===== src/rtl/scan_mux_pkg.sv =====
// Shared types and channel-search helpers for the scan multiplexer.
// State encoding plus circular and lowest-set-bit search over the enable mask.
package scan_mux_pkg;

  localparam int MAX_CH = 32;
  localparam int IDX_W  = 5;

  typedef enum logic [1:0] {
    IDLE  = 2'd0,
    BLANK = 2'd1,
    DRIVE = 2'd2
  } state_t;

  typedef struct packed {
    logic             found;
    logic [IDX_W-1:0] idx;
  } pick_t;

  // First set bit strictly after idx, wrapping; k==n lands back on idx,
  // so a lone enabled channel reselects itself.
  function automatic pick_t next_enabled(
    input logic [MAX_CH-1:0] mask,
    input int                idx,
    input int                n
  );
    pick_t p;
    int    j;
    p = '0;
    for (int k = MAX_CH; k >= 1; k--) begin
      if (k <= n) begin
        j = idx + k;
        if (j >= n) j = j - n;
        if (mask[IDX_W'(j)]) begin
          p.found = 1'b1;
          p.idx   = IDX_W'(j);
        end
      end
    end
    return p;
  endfunction

  function automatic pick_t lowest_enabled(
    input logic [MAX_CH-1:0] mask,
    input int                n
  );
    pick_t p;
    p = '0;
    for (int k = MAX_CH - 1; k >= 0; k--) begin
      if (k < n && mask[IDX_W'(k)]) begin
        p.found = 1'b1;
        p.idx   = IDX_W'(k);
      end
    end
    return p;
  endfunction

endpackage


===== src/rtl/scan_slot_timer.sv =====
// Loadable down-counter timing both blanking gaps and drive slots.
// Ports: clk, rst, load/load_val, run, hold -> cnt, tc (last cycle).
module scan_slot_timer #(
  parameter int CW = 4
) (
  input  logic          clk,
  input  logic          rst,
  input  logic          load,
  input  logic [CW-1:0] load_val,
  input  logic          run,
  input  logic          hold,
  output logic [CW-1:0] cnt,
  output logic          tc
);

  // Load wins over hold so an abort can restart timing while frozen.
  always_ff @(posedge clk or posedge rst) begin
    if (rst) begin
      cnt <= '0;
    end else if (load) begin
      cnt <= load_val;
    end else if (run && !hold && cnt != '0) begin
      cnt <= cnt - CW'(1);
    end
  end

  assign tc = (cnt <= CW'(1));

endmodule


===== src/rtl/scan_mux.sv =====
// Round-robin N-channel display scanner with per-slot blanking.
// Ports: clk, rst, data_in, en_mask, hold -> data_out, sel_onehot, sel_idx, slot_strobe.
module scan_mux
  import scan_mux_pkg::*;
#(
  parameter int N_CH         = 4,
  parameter int WIDTH        = 4,
  parameter int SLOT_CYCLES  = 5000,
  parameter int BLANK_CYCLES = 2
) (
  input  logic                     clk,
  input  logic                     rst,
  input  logic [N_CH*WIDTH-1:0]    data_in,
  input  logic [N_CH-1:0]          en_mask,
  input  logic                     hold,
  output logic [WIDTH-1:0]         data_out,
  output logic [N_CH-1:0]          sel_onehot,
  output logic [$clog2(N_CH)-1:0]  sel_idx,
  output logic                     slot_strobe
);

  localparam int IW   = $clog2(N_CH);
  localparam int TMAX =
    (SLOT_CYCLES > BLANK_CYCLES) ? SLOT_CYCLES : BLANK_CYCLES;
  localparam int CW   = $clog2(TMAX + 1);

  state_t            state_q;
  state_t            state_d;
  logic [IW-1:0]     sel_d;
  logic [WIDTH-1:0]  dout_d;
  logic [N_CH-1:0]   oh_d;
  logic              strobe_d;

  logic              t_load;
  logic [CW-1:0]     t_val;
  logic              t_run;
  logic [CW-1:0]     cnt;
  logic              tc;

  pick_t             nxt;
  pick_t             low;
  logic              cur_on;
  logic              go;
  logic [IW-1:0]     tgt;
  logic              unused_idx;

  assign nxt    = next_enabled(MAX_CH'(en_mask), int'(sel_idx), N_CH);
  assign low    = lowest_enabled(MAX_CH'(en_mask), N_CH);
  assign cur_on = en_mask[sel_idx];
  assign t_run  = (state_q != IDLE);

  assign unused_idx = ^{low.idx, nxt.idx};

  scan_slot_timer #(
    .CW(CW)
  ) u_timer (
    .clk     (clk),
    .rst     (rst),
    .load    (t_load),
    .load_val(t_val),
    .run     (t_run),
    .hold    (hold),
    .cnt     (cnt),
    .tc      (tc)
  );

  always_comb begin
    state_d  = state_q;
    sel_d    = sel_idx;
    dout_d   = data_out;
    oh_d     = sel_onehot;
    strobe_d = 1'b0;
    t_load   = 1'b0;
    t_val    = '0;
    go       = 1'b0;
    tgt      = sel_idx;

    unique case (state_q)
      IDLE: begin
        if (!hold && low.found) begin
          go  = 1'b1;
          tgt = IW'(low.idx);
        end
      end
      BLANK: begin
        if (!hold && tc) begin
          state_d  = DRIVE;
          t_load   = 1'b1;
          t_val    = CW'(SLOT_CYCLES);
          dout_d   = data_in[int'(sel_idx)*WIDTH +: WIDTH];
          oh_d     = N_CH'(1) << sel_idx;
          strobe_d = (SLOT_CYCLES == 1);
        end
      end
      DRIVE: begin
        // A cleared current bit aborts even under hold; a normal
        // slot end waits for hold to drop.
        if (!cur_on || (!hold && tc)) begin
          if (nxt.found) begin
            go  = 1'b1;
            tgt = IW'(nxt.idx);
          end else begin
            state_d = IDLE;
            sel_d   = '0;
            dout_d  = '0;
            oh_d    = '0;
            t_load  = 1'b1;
            t_val   = '0;
          end
        end else if (!hold) begin
          strobe_d = (cnt == CW'(2));
        end
      end
      default: begin
        state_d = IDLE;
      end
    endcase

    if (go) begin
      sel_d  = tgt;
      t_load = 1'b1;
      if (BLANK_CYCLES > 0) begin
        state_d = BLANK;
        t_val   = CW'(BLANK_CYCLES);
        dout_d  = '0;
        oh_d    = '0;
      end else begin
        state_d  = DRIVE;
        t_val    = CW'(SLOT_CYCLES);
        dout_d   = data_in[int'(tgt)*WIDTH +: WIDTH];
        oh_d     = N_CH'(1) << tgt;
        strobe_d = (SLOT_CYCLES == 1);
      end
    end
  end

  always_ff @(posedge clk or posedge rst) begin
    if (rst) begin
      state_q     <= IDLE;
      sel_idx     <= '0;
      data_out    <= '0;
      sel_onehot  <= '0;
      slot_strobe <= 1'b0;
    end else begin
      state_q     <= state_d;
      sel_idx     <= sel_d;
      data_out    <= dout_d;
      sel_onehot  <= oh_d;
      slot_strobe <= strobe_d;
    end
  end

endmodule


===== config.mk =====
export PLATFORM = ihp-sg13g2
export DESIGN_NAME = scan_mux
export DESIGN_NICKNAME = d
export VERILOG_FILES = /design/src/rtl/scan_mux_pkg.sv /design/src/rtl/scan_slot_timer.sv /design/src/rtl/scan_mux.sv
export SDC_FILE = /design/constraint.sdc
export NUM_CORES = 1
export LEC_CHECK = 0
export BUFFER_PORTS_ARGS = -buffer_cell sg13g2_buf_2
export CORE_ASPECT_RATIO = 0.6
export CORE_UTILIZATION = 25
export DETAILED_ROUTE_END_ITERATION = 10
export PLACE_DENSITY_LB_ADDON = 0.08
export SLEW_MARGIN = 20
export SYNTH_ARGS = -nofsm -noshare
export SYNTH_HDL_FRONTEND = slang
export SYNTH_HIERARCHICAL = 1
export SYNTH_SLANG_ARGS = --single-unit

===== constraint.sdc =====
create_clock -name clk -period 2.4 [get_ports clk]
set_input_delay 0.36 -clock clk [delete_from_list [all_inputs] [get_ports clk]]
set_output_delay 0.36 -clock clk [all_outputs]
set_load 0.03 [all_outputs]

==> impl_metrics.yaml, run 1 <==
run_status:
  status: "complete, no violations"
global_route:
  grt.overflow.total: 0
  first_global_vias: 1916
  grt_usage: 0.04508
  grt_start_max_net_pins: 9
  antenna_found_initial: 0
  grt_first_pass_wirelength_mm: 11.91
sta:
  drv_slew: 0
  worstMarginPinSlew_ns: 0.3294
  fin_worst_skew_ns: 0.002941
  setup-violations-final: 0
  tns_ns: 0
  finalHoldViolations: 0
  fin_crit_sh: 0.8581
  min_period_ns: 2.059
  max_freq_mhz: 485.6
  rsz0062_at_grt: "false"
  timing.hold.ws_ns: 0.3103
  slew-limit-headroom: 0.8686
  drv_fanout: 0
clock_tree:
  post_cts.resized_instances: 0
  tritoncts: "built"
  insertion_delay_to_the_later_sink_of_the_worst_skew_pair_ns: 0.15
  clk_root_buffer_cell: "sg13g2_buf_8"
  cts_post_setup_buffers_inserted: 0
  cts.hold.buffers_added: 0
  cts-buffers-inserted: 5
  path_clk_slew_ns: 0.03
  cts_buffer_depth: 2
  ctsHtreeMaxLevel: 2
  cts_sinks: 26
final_layout:
  fillers: 887
  mostFrequentLayoutCell: "sg13g2_buf_2"
  register_area_mm2: 0.001274
  design.final.nets: 303
  fraction_of_final_layout_cells_with_drive_strength_greater_than_1: 0.1929
  multi_input_area_mm2: 0.001887
  layout.cells.most_common_list: "33 x sg13g2_buf_2, 26 x sg13g2_dfrbpq_1, 23 x sg13g2_nor2_1"
  final_design_area_no_fill_mm2: 0.003870
  syn2layout_area_growth_pct: 13.28
  insertedDiodeCount: 0
place:
  postPlaceCellArea_mm2: 0.003741
  routabilityCongestion: 0.5372
  dp_hpwl_mm: 6.055
  place.port_buffers: 33
yosys:
  synth_comb_area_leader: "simple AND/OR/NAND/NOR gates"
  mappedNetlistArea_mm2: 0.003417
  synth_seq_cells: 26
  synth_simple_gate_area_frac: 0.3410
  synth.yosys.warnings: 4
  synth-seq-area-share: 0.3728
  average_instance_area_after_synthesis_um2: 14.98
  xor_xnor_share_of_the_synthesized_area: 0
  synth_flop_cell: "sg13g2_dfrbpq_1"
  yosys.cell_types.count: 33
  synth.area.mux_share: 0.08763
  synth-compound-area-share: 0.1237
  post_synthesis_cells: 228
worst_setup_path:
  cp_max_fo: 8
  r2r_cells: 11
  endpoint_kind: "register"
  slowest_delay_ns: 0.36
  timing.critical_path.required_ns: 2.42
  cp.arrival_ns: 2.08
  cp_common_cell: "sg13g2_nand3_1"
  crit_path_cell_trace: "nor4_2 -> nand4_1 -> inv_8 -> nand2b_1 -> nand3_1 -> and2_1 -> or2_1 -> buf_1 -> or2_2 -> or4_2 -> nand3_1"
  worst_path_max_delay_cell: "sg13g2_nand4_1"
  cp-start-kind: "register"
  timing.setup.critical_path_class: "register to register"
route:
  antenna_left: 0
  route.detailed.drc: 0
  viasPerCell: 6.243
  wl_per_cell_um: 27.02
  final_wirelength_mm: 7.565
  detailroute.via_count: 1748
  detailedRoute.firstPassIterationCount: 4
  drt_first_iter_violations: 65
floorplan:
  placeableCoreArea_mm2: 0.01306
  top_level_ports: 34
  num_tap_cells: 0
  num_rows: 23
  floorplan.initialDensity: 0.2616
  die_width_um: 185.9
  design.die.area_mm2: 0.02334
  fp.dieH_um: 125.6
worst_hold_path:
  hold-path-cell-count: 2
  worst_hold_path_type: "register to register"
power_and_ir_drop:
  power_leakage_nw: 590.7
  vdd_ir_drop_max_mv: 4.274
  power_density_mw_per_mm2: 485.4
flow_run:
  max_cap_violations: 0
==> cell usage after synthesis (2+ instances only) <==
cell type | number | area (µm²)
sg13g2_a21o_1 | 4 | 50.80
sg13g2_a21oi_1 | 11 | 99.79
sg13g2_a221oi_1 | 3 | 43.55
sg13g2_a22oi_1 | 6 | 65.09
sg13g2_and2_1 | 4 | 36.29
sg13g2_buf_1 | 3 | 21.77
sg13g2_buf_2 | 4 | 36.29
sg13g2_buf_4 | 3 | 43.55
sg13g2_buf_8 | 2 | 47.17
sg13g2_dfrbpq_1 | 26 | 1274
sg13g2_inv_1 | 15 | 81.65
sg13g2_mux2_1 | 6 | 108.9
sg13g2_mux4_1 | 5 | 190.5
sg13g2_nand2_1 | 17 | 123.4
sg13g2_nand2b_1 | 8 | 72.58
sg13g2_nand3_1 | 11 | 99.79
sg13g2_nand3b_1 | 3 | 38.10
sg13g2_nand4_1 | 7 | 76.20
sg13g2_nor2_1 | 23 | 166.9
sg13g2_nor2b_1 | 10 | 90.72
sg13g2_nor3_1 | 8 | 72.58
sg13g2_nor3_2 | 6 | 97.98
sg13g2_nor4_1 | 8 | 87.09
sg13g2_nor4_2 | 3 | 65.32
sg13g2_o21ai_1 | 18 | 163.3
sg13g2_or2_1 | 5 | 45.36
sg13g2_or2_2 | 2 | 21.77
sg13g2_or4_2 | 2 | 32.66
==> worst max-delay path, delay by kind of cell, from the launching register on <==
kind / cells / cell delay (ns)
flops: 1 / 0.24
simple gates: 9 / 1.44
buf+inv: 2 / 0.27
==> layout make-up <==
class	instances	share of cell area
clock inverters	2	0.002813
inverters	16	0.02579
repair buffers	51	0.1111
tie cells	7	0.01313
flip-flops and latches	26	0.3291
multi-input cells	173	0.4876
clock buffers	5	0.03047
==> kinds of logic after synthesis <==
kind of cell,after synthesis
AO/OA/AOI/OAI,42
buffers and inverters,28
flip-flops,26
multiplexers,11
other,1
AND/OR/NAND/NOR,120
==> power breakdown <==
group | switching, W | total (W) | internal, W
Combinational | 0.000369 | 0.000698 | 0.000329
Sequential | 0.000120 | 0.000911 | 0.000791
Clock | 0.000113 | 0.000270 | 0.000157
==> per-stage QoR <==
stage / instances / worst slack [ns] / power, W / util
after floorplan: 234 / 0.5579 / 0.001437 / -
after global placement: 273 / 0.4127 / 0.001632 / 0.2864
after detailed placement: 273 / 0.3534 / 0.001612 / 0.2864
after CTS: 280 / 0.3490 / 0.001886 / 0.2963
after global routing: 280 / 0.1757 / 0.001998 / 0.2963
final: 280 / 0.3405 / 0.001879 / 0.2963
==> state kept, by name (all words and copies together) (netlist names) <==
| name | flops |
|---|---|
| u_timer/cnt | 13 |
| data_out | 4 |
| sel_onehot | 4 |
| sel_idx | 2 |
| state_q | 2 |
| slot_strobe | 1 |
==> layer usage <==
layer,track usage,routed length [µm],up-vias,share of wire
Metal5,0,0,-,0
Metal3,0.09780,4475,19,0.59
Metal4,0,56,0,0.0074
Metal2,0.07942,3032,799,0.40
Metal1,-,-,930,-
==> final timing paths <==
kind	slack, ns	start	end
min in group asynchronous	0.56	rst	data_out[0]$_DFFE_PP0P_
hold reg to reg	0.31	sel_onehot[0]$_DFFE_PP0P_	sel_onehot[0]$_DFFE_PP0P_
setup / recovery	0.34	u_timer/cnt[9]$_DFFE_PP0P_	u_timer/cnt[9]$_DFFE_PP0P_
max in group asynchronous	1.51	rst	u_timer/cnt[9]$_DFFE_PP0P_
hold / removal	0.31	sel_onehot[0]$_DFFE_PP0P_	sel_onehot[0]$_DFFE_PP0P_
setup reg to reg	0.34	u_timer/cnt[9]$_DFFE_PP0P_	u_timer/cnt[9]$_DFFE_PP0P_
(Power assumes the default switching activity.)
==> run 2, diff against run 1 <==
- BUFFER_PORTS_ARGS: -buffer_cell sg13g2_buf_2 -> -buffer_cell sg13g2_buf_1
- CORE_UTILIZATION: 25 -> 28
- CTS_BUF_LIST: not set -> sg13g2_buf_16
==> impl_metrics.yaml, run 2 (same netlist as run 1, synthesis figures left out) <==
final_layout:
  insertedDiodeCount: 0
  largest_reg_flops: 13
  final_design_area_no_fill_mm2: 0.003912
  register_with_the_most_flip_flops: "u_timer/cnt"
  syn2layout_area_growth_pct: 14.50
  design.final.nets: 302
  fraction_of_final_layout_cells_with_drive_strength_greater_than_1: 0.07527
  mostFrequentLayoutCell: "sg13g2_buf_1"
  final_core_utilization: 0.3311
  layout.cells.most_common_list: "50 x sg13g2_buf_1, 26 x sg13g2_dfrbpq_1, 23 x sg13g2_nor2_1"
  reg.largest.list: "u_timer/cnt (13), data_out (4), sel_onehot (4)"
clock_tree:
  cts_post_setup_buffers_inserted: 0
  cts-buffers-inserted: 5
  tritoncts: "built"
  clk_root_buffer_cell: "sg13g2_buf_16"
  cts_sinks: 26
  post_cts.resized_instances: 0
  cts.hold.buffers_added: 0
  path_clk_slew_ns: 0.02
  cts_buffer_depth: 2
  ctsHtreeMaxLevel: 2
  insertion_delay_to_the_later_sink_of_the_worst_skew_pair_ns: 0.14
route:
  detailedRoute.firstPassIterationCount: 4
  route.detailed.drc: 0
  drt_first_iter_violations: 76
  detailroute.via_count: 1768
  metal4WireLength_um: 49
  wl_per_cell_um: 26.09
  viasPerCell: 6.337
  wl_metal2_mm: 3.035
  metal3RoutedLength_mm: 4.195
  final_wirelength_mm: 7.280
  antenna_left: 0
worst_setup_path:
  timing.setup.critical_path_class: "register to register"
  cp-start-kind: "register"
  r2r_end: "u_timer/cnt[6]$_DFFE_PP0P_"
  rr_startpoint: "u_timer/cnt[9]$_DFFE_PP0P_"
  cp.arrival_ns: 2.11
  reg2reg_setup_slack_ns: 0.30
  r2r_cells: 10
  endpoint_kind: "register"
  cp_max_fo: 8
  timing.critical_path.required_ns: 2.41
worst_hold_path:
  min-delay-start: "sel_onehot[0]$_DFFE_PP0P_"
  hold_end: "sel_onehot[0]$_DFFE_PP0P_"
  hold-path-cell-count: 2
  worst_hold_path_type: "register to register"
sta:
  setup-violations-final: 0
  slew-limit-headroom: 0.8731
  max_freq_mhz: 475.5
  post-route-worst-setup-slack_ns: 0.2971
  fin_crit_sh: 0.8762
  fin_worst_skew_ns: 0.0007593
  timing.hold.ws_ns: 0.2997
  finalHoldViolations: 0
  min_period_ns: 2.103
  tns_ns: 0
  worstMarginPinSlew_ns: 0.3182
  drv_fanout: 0
  rsz0062_at_grt: "false"
  drv_slew: 0
place:
  routabilityCongestion: 0.5486
  place.port_buffers: 33
  postPlaceCellArea_mm2: 0.003674
  pre_cts_slack_ns: 0.2470
  dp_hpwl_mm: 5.843
global_route:
  grt.overflow.total: 0
  first_global_vias: 1922
  antenna_found_initial: 0
  grt_first_pass_wirelength_mm: 11.61
  grt_usage: 0.04782
  grt_start_max_net_pins: 9
power_and_ir_drop:
  power_density_mw_per_mm2: 518.4
  power_leakage_nw: 509.2
  vdd_ir_drop_max_mv: 3.697
floorplan:
  top_level_ports: 34
  num_rows: 22
  die_width_um: 177.6
  placeableCoreArea_mm2: 0.01182
  floorplan.initialDensity: 0.2892
  num_tap_cells: 0
  design.die.area_mm2: 0.02141
  fp.dieH_um: 120.6
flow_run:
  max_cap_violations: 0
run_status:
  status: "complete, no violations"
==> run 2: changes by cell type in the layout (fill, tap and decap cells not counted), sizes merged <==
cell	delta
buf	-1
==> run 2: final cells by class <==
type                            count  area [µm²]
Multi-Input combinational cell    173        1887
Tie cell                            7       50.80
Clock inverter                      2       10.89
Inverter                           16       99.79
Timing Repair Buffer               50       362.9
Clock buffer                        5       226.8
Fill cell                         789        7904
Sequential cell                    26        1274
==> run 2: critical path: stages (launching register included) <==
cell and delay, ns:
sg13g2_dfrbpq_1 0.24, sg13g2_nor4_2 0.26, sg13g2_nand4_1 0.35, sg13g2_inv_8 0.07
sg13g2_nand2b_1 0.14, sg13g2_nand2b_1 0.14, sg13g2_inv_1 0.16, sg13g2_or2_1 0.21
sg13g2_buf_1 0.19, sg13g2_or4_2 0.15, sg13g2_nand3_1 0.07
==> run 2: worst max path at each step <==
stage                                    start                           to  slack [ns]  depth (start not counted)
global placement    u_timer/cnt[9]$_DFFE_PP0P_   u_timer/cnt[6]$_DFFE_PP0P_        0.35                         10
detailed placement  u_timer/cnt[9]$_DFFE_PP0P_   u_timer/cnt[6]$_DFFE_PP0P_        0.25                         10
CTS                 u_timer/cnt[9]$_DFFE_PP0P_   u_timer/cnt[6]$_DFFE_PP0P_        0.26                         10
global route        u_timer/cnt[9]$_DFFE_PP0P_   u_timer/cnt[6]$_DFFE_PP0P_        0.03                         10
floorplan           u_timer/cnt[9]$_DFFE_PP0P_  u_timer/cnt[12]$_DFFE_PP0P_        0.56                         13
finish              u_timer/cnt[9]$_DFFE_PP0P_   u_timer/cnt[6]$_DFFE_PP0P_        0.30                         10
==> run 2: per-stage QoR <==
stage / total power (W) / cells
finish: 0.002028 / 279
global route: 0.002141 / 279
CTS: 0.002039 / 279
detailed placement: 0.001593 / 272
global placement: 0.001616 / 272
floorplan: 0.001437 / 234
==> run 2: routing by layer <==
layer,track usage,part of all wire,vias to the layer above
Metal5,0,0,-
Metal4,0,0.0067,0
Metal2,0.08992,0.42,817
Metal1,-,-,928
Metal3,0.09908,0.58,23
==> run 2: report_power, final <==
part,internal [W],switching [W]
clock network,0.000306,0.000133
registers,0.000792,0.000125
logic,0.000316,0.000356
==> run 3, diff against run 2 <==
- MAX_ROUTING_LAYER: not set -> Metal4
- clock period: 2.4 -> 2.19 ns (I/O delays scaled with it)
==> impl_metrics.yaml, run 3 (same netlist as run 1, synthesis figures left out) <==
global_route:
  first_global_vias: 1999
  grt_first_pass_wirelength_mm: 12.56
  grt_usage: 0.07184
  grt_start_max_net_pins: 9
  antenna_found_initial: 0
  grt.overflow.total: 0
route:
  wl_per_cell_um: 27.14
  drt_first_iter_violations: 70
  antenna_left: 0
  detailedRoute.firstPassIterationCount: 4
  detailroute.via_count: 1812
  final_wirelength_mm: 7.735
  route.detailed.drc: 0
  viasPerCell: 6.358
power_and_ir_drop:
  vdd_ir_drop_max_mv: 4.415
  cell_internal_pwr_w: 0.001567
  power_density_mw_per_mm2: 569.3
  power_leakage_nw: 506.3
  comb_power_share: 0.345
  power_frac_seq: 0.441
  power_frac_clock: 0.214
  power.switching_w: 0.0006945
  power.share.switching: 0.3070
flow_run:
  max_cap_violations: 0
clock_tree:
  post_cts.resized_instances: 0
  cts_post_setup_buffers_inserted: 0
  cts.hold.buffers_added: 0
  tritoncts: "built"
  cts_sinks: 26
  cts_buffer_depth: 2
  clk_root_buffer_cell: "sg13g2_buf_16"
  cts-buffers-inserted: 5
  insertion_delay_to_the_later_sink_of_the_worst_skew_pair_ns: 0.14
  ctsHtreeMaxLevel: 2
  path_clk_slew_ns: 0.02
run_status:
  status: "complete, no violations"
place:
  place.port_buffers: 33
  dp_hpwl_mm: 6.275
  routabilityCongestion: 0.6798
sta:
  fin_worst_skew_ns: 0.0007284
  max_freq_mhz: 546.1
  setup-violations-final: 0
  drv_slew: 0
  rsz0062_at_grt: "false"
  drv_fanout: 0
  worstMarginPinSlew_ns: 0.3402
  slew-limit-headroom: 0.8643
  fin_crit_sh: 0.8361
  min_period_ns: 1.831
  finalHoldViolations: 0
  tns_ns: 0
worst_setup_path:
  endpoint_kind: "register"
  cp_max_fo: 8
  cp-start-kind: "register"
  timing.critical_path.required_ns: 2.20
  cp.arrival_ns: 1.84
  timing.setup.critical_path_class: "register to register"
final_layout:
  mostFrequentLayoutCell: "sg13g2_buf_1"
  final_core_utilization: 0.3363
  insertedDiodeCount: 0
  largest_reg_flops: 13
  reg.largest.list: "u_timer/cnt (13), data_out (4), sel_onehot (4)"
  register_with_the_most_flip_flops: "u_timer/cnt"
  design.final.nets: 308
  layout.cells.most_common_list: "54 x sg13g2_buf_1, 26 x sg13g2_dfrbpq_1, 23 x sg13g2_nor2_1"
  fraction_of_final_layout_cells_with_drive_strength_greater_than_1: 0.08070
  syn2layout_area_growth_pct: 16.30
floorplan:
  design.die.area_mm2: 0.02141
  die_width_um: 177.6
  fp.dieH_um: 120.6
  floorplan.initialDensity: 0.2892
  num_rows: 22
  top_level_ports: 34
  num_tap_cells: 0
  placeableCoreArea_mm2: 0.01182
worst_hold_path:
  worst_hold_path_type: "register to register"
run 3: cell types whose count changed in the layout (fill, tap and decap cells not counted):
cell	change
sg13g2_buf_1	+4
sg13g2_buf_2	+1
sg13g2_buf_8	+1
run 3: worst paths after layout:
check	startpoint	endpoint	slack [ns]	cells past startpoint
worst min register to register	sel_onehot[0]$_DFFE_PP0P_	sel_onehot[0]$_DFFE_PP0P_	0.31	2
min in group asynchronous	rst	data_out[3]$_DFFE_PP0P_	0.57	2
worst max-delay path	u_timer/cnt[9]$_DFFE_PP0P_	u_timer/cnt[6]$_DFFE_PP0P_	0.36	11
max in group asynchronous	rst	u_timer/cnt[9]$_DFFE_PP0P_	1.30	3
worst max register to register	u_timer/cnt[9]$_DFFE_PP0P_	u_timer/cnt[6]$_DFFE_PP0P_	0.36	11
worst min-delay path	sel_onehot[0]$_DFFE_PP0P_	sel_onehot[0]$_DFFE_PP0P_	0.31	2
run 3: area by class of cell:
class | count | area [µm²]
flip-flops and latches | 26 | 1274
inverters | 16 | 99.79
repair buffers | 56 | 424.6
fillers | 788 | 7842
clock inverters | 2 | 10.89
clock buffers | 5 | 226.8
tie cells | 7 | 50.80
multi-input cells | 173 | 1887
run 3: per-layer routing:
metal / share of wire / vias to the layer above / track usage / wire (µm)
Metal5: 0 / - / - / 0
Metal4: 0.011 / 0 / 0.0006547 / 88
Metal3: 0.57 / 23 / 0.1050 / 4419
Metal2: 0.42 / 851 / 0.09887 / 3227
Metal1: - / 938 / - / -
run 3: critical path, cell delays in order, from the launching register on:
cell and delay (ns):
sg13g2_dfrbpq_1 0.24, sg13g2_nor4_2 0.19, sg13g2_nand4_1 0.14, sg13g2_buf_1 0.21, sg13g2_inv_8 0.06, sg13g2_nand2b_1 0.08, sg13g2_nand3_1 0.08, sg13g2_and2_1 0.11
sg13g2_or2_1 0.18, sg13g2_buf_1 0.20, sg13g2_or4_2 0.15, sg13g2_nand3_1 0.07
run 3: power groups by stage:
stage | sequential (W) | clock (W) | combinational [W]
CTS | 0.000998 | 0.000493 | 0.000782
floorplan | 0.00100 | 0 | 0.000571
finish | 0.000998 | 0.000485 | 0.000779
detailed placement | 0.00100 | 0 | 0.000782
global placement | 0.00101 | 0 | 0.000786
global route | 0.00102 | 0.000512 | 0.000864
run 3: stage by stage:
step           instances  power [W]  cell area [µm²]  setup slack, ns  hold slack, ns
3_5_place_dp         278   0.001782             3736           0.3293          0.3040
4_1_cts              285   0.002273             3974           0.3305          0.3108
2_1_floorplan        234   0.001575             3460           0.3479          0.3072
3_3_place_gp         278   0.001793             3736           0.3765          0.2991
5_1_grt              285   0.002395             3974           0.1145          0.3353
6_report             285   0.002262             3974           0.3589          0.3089
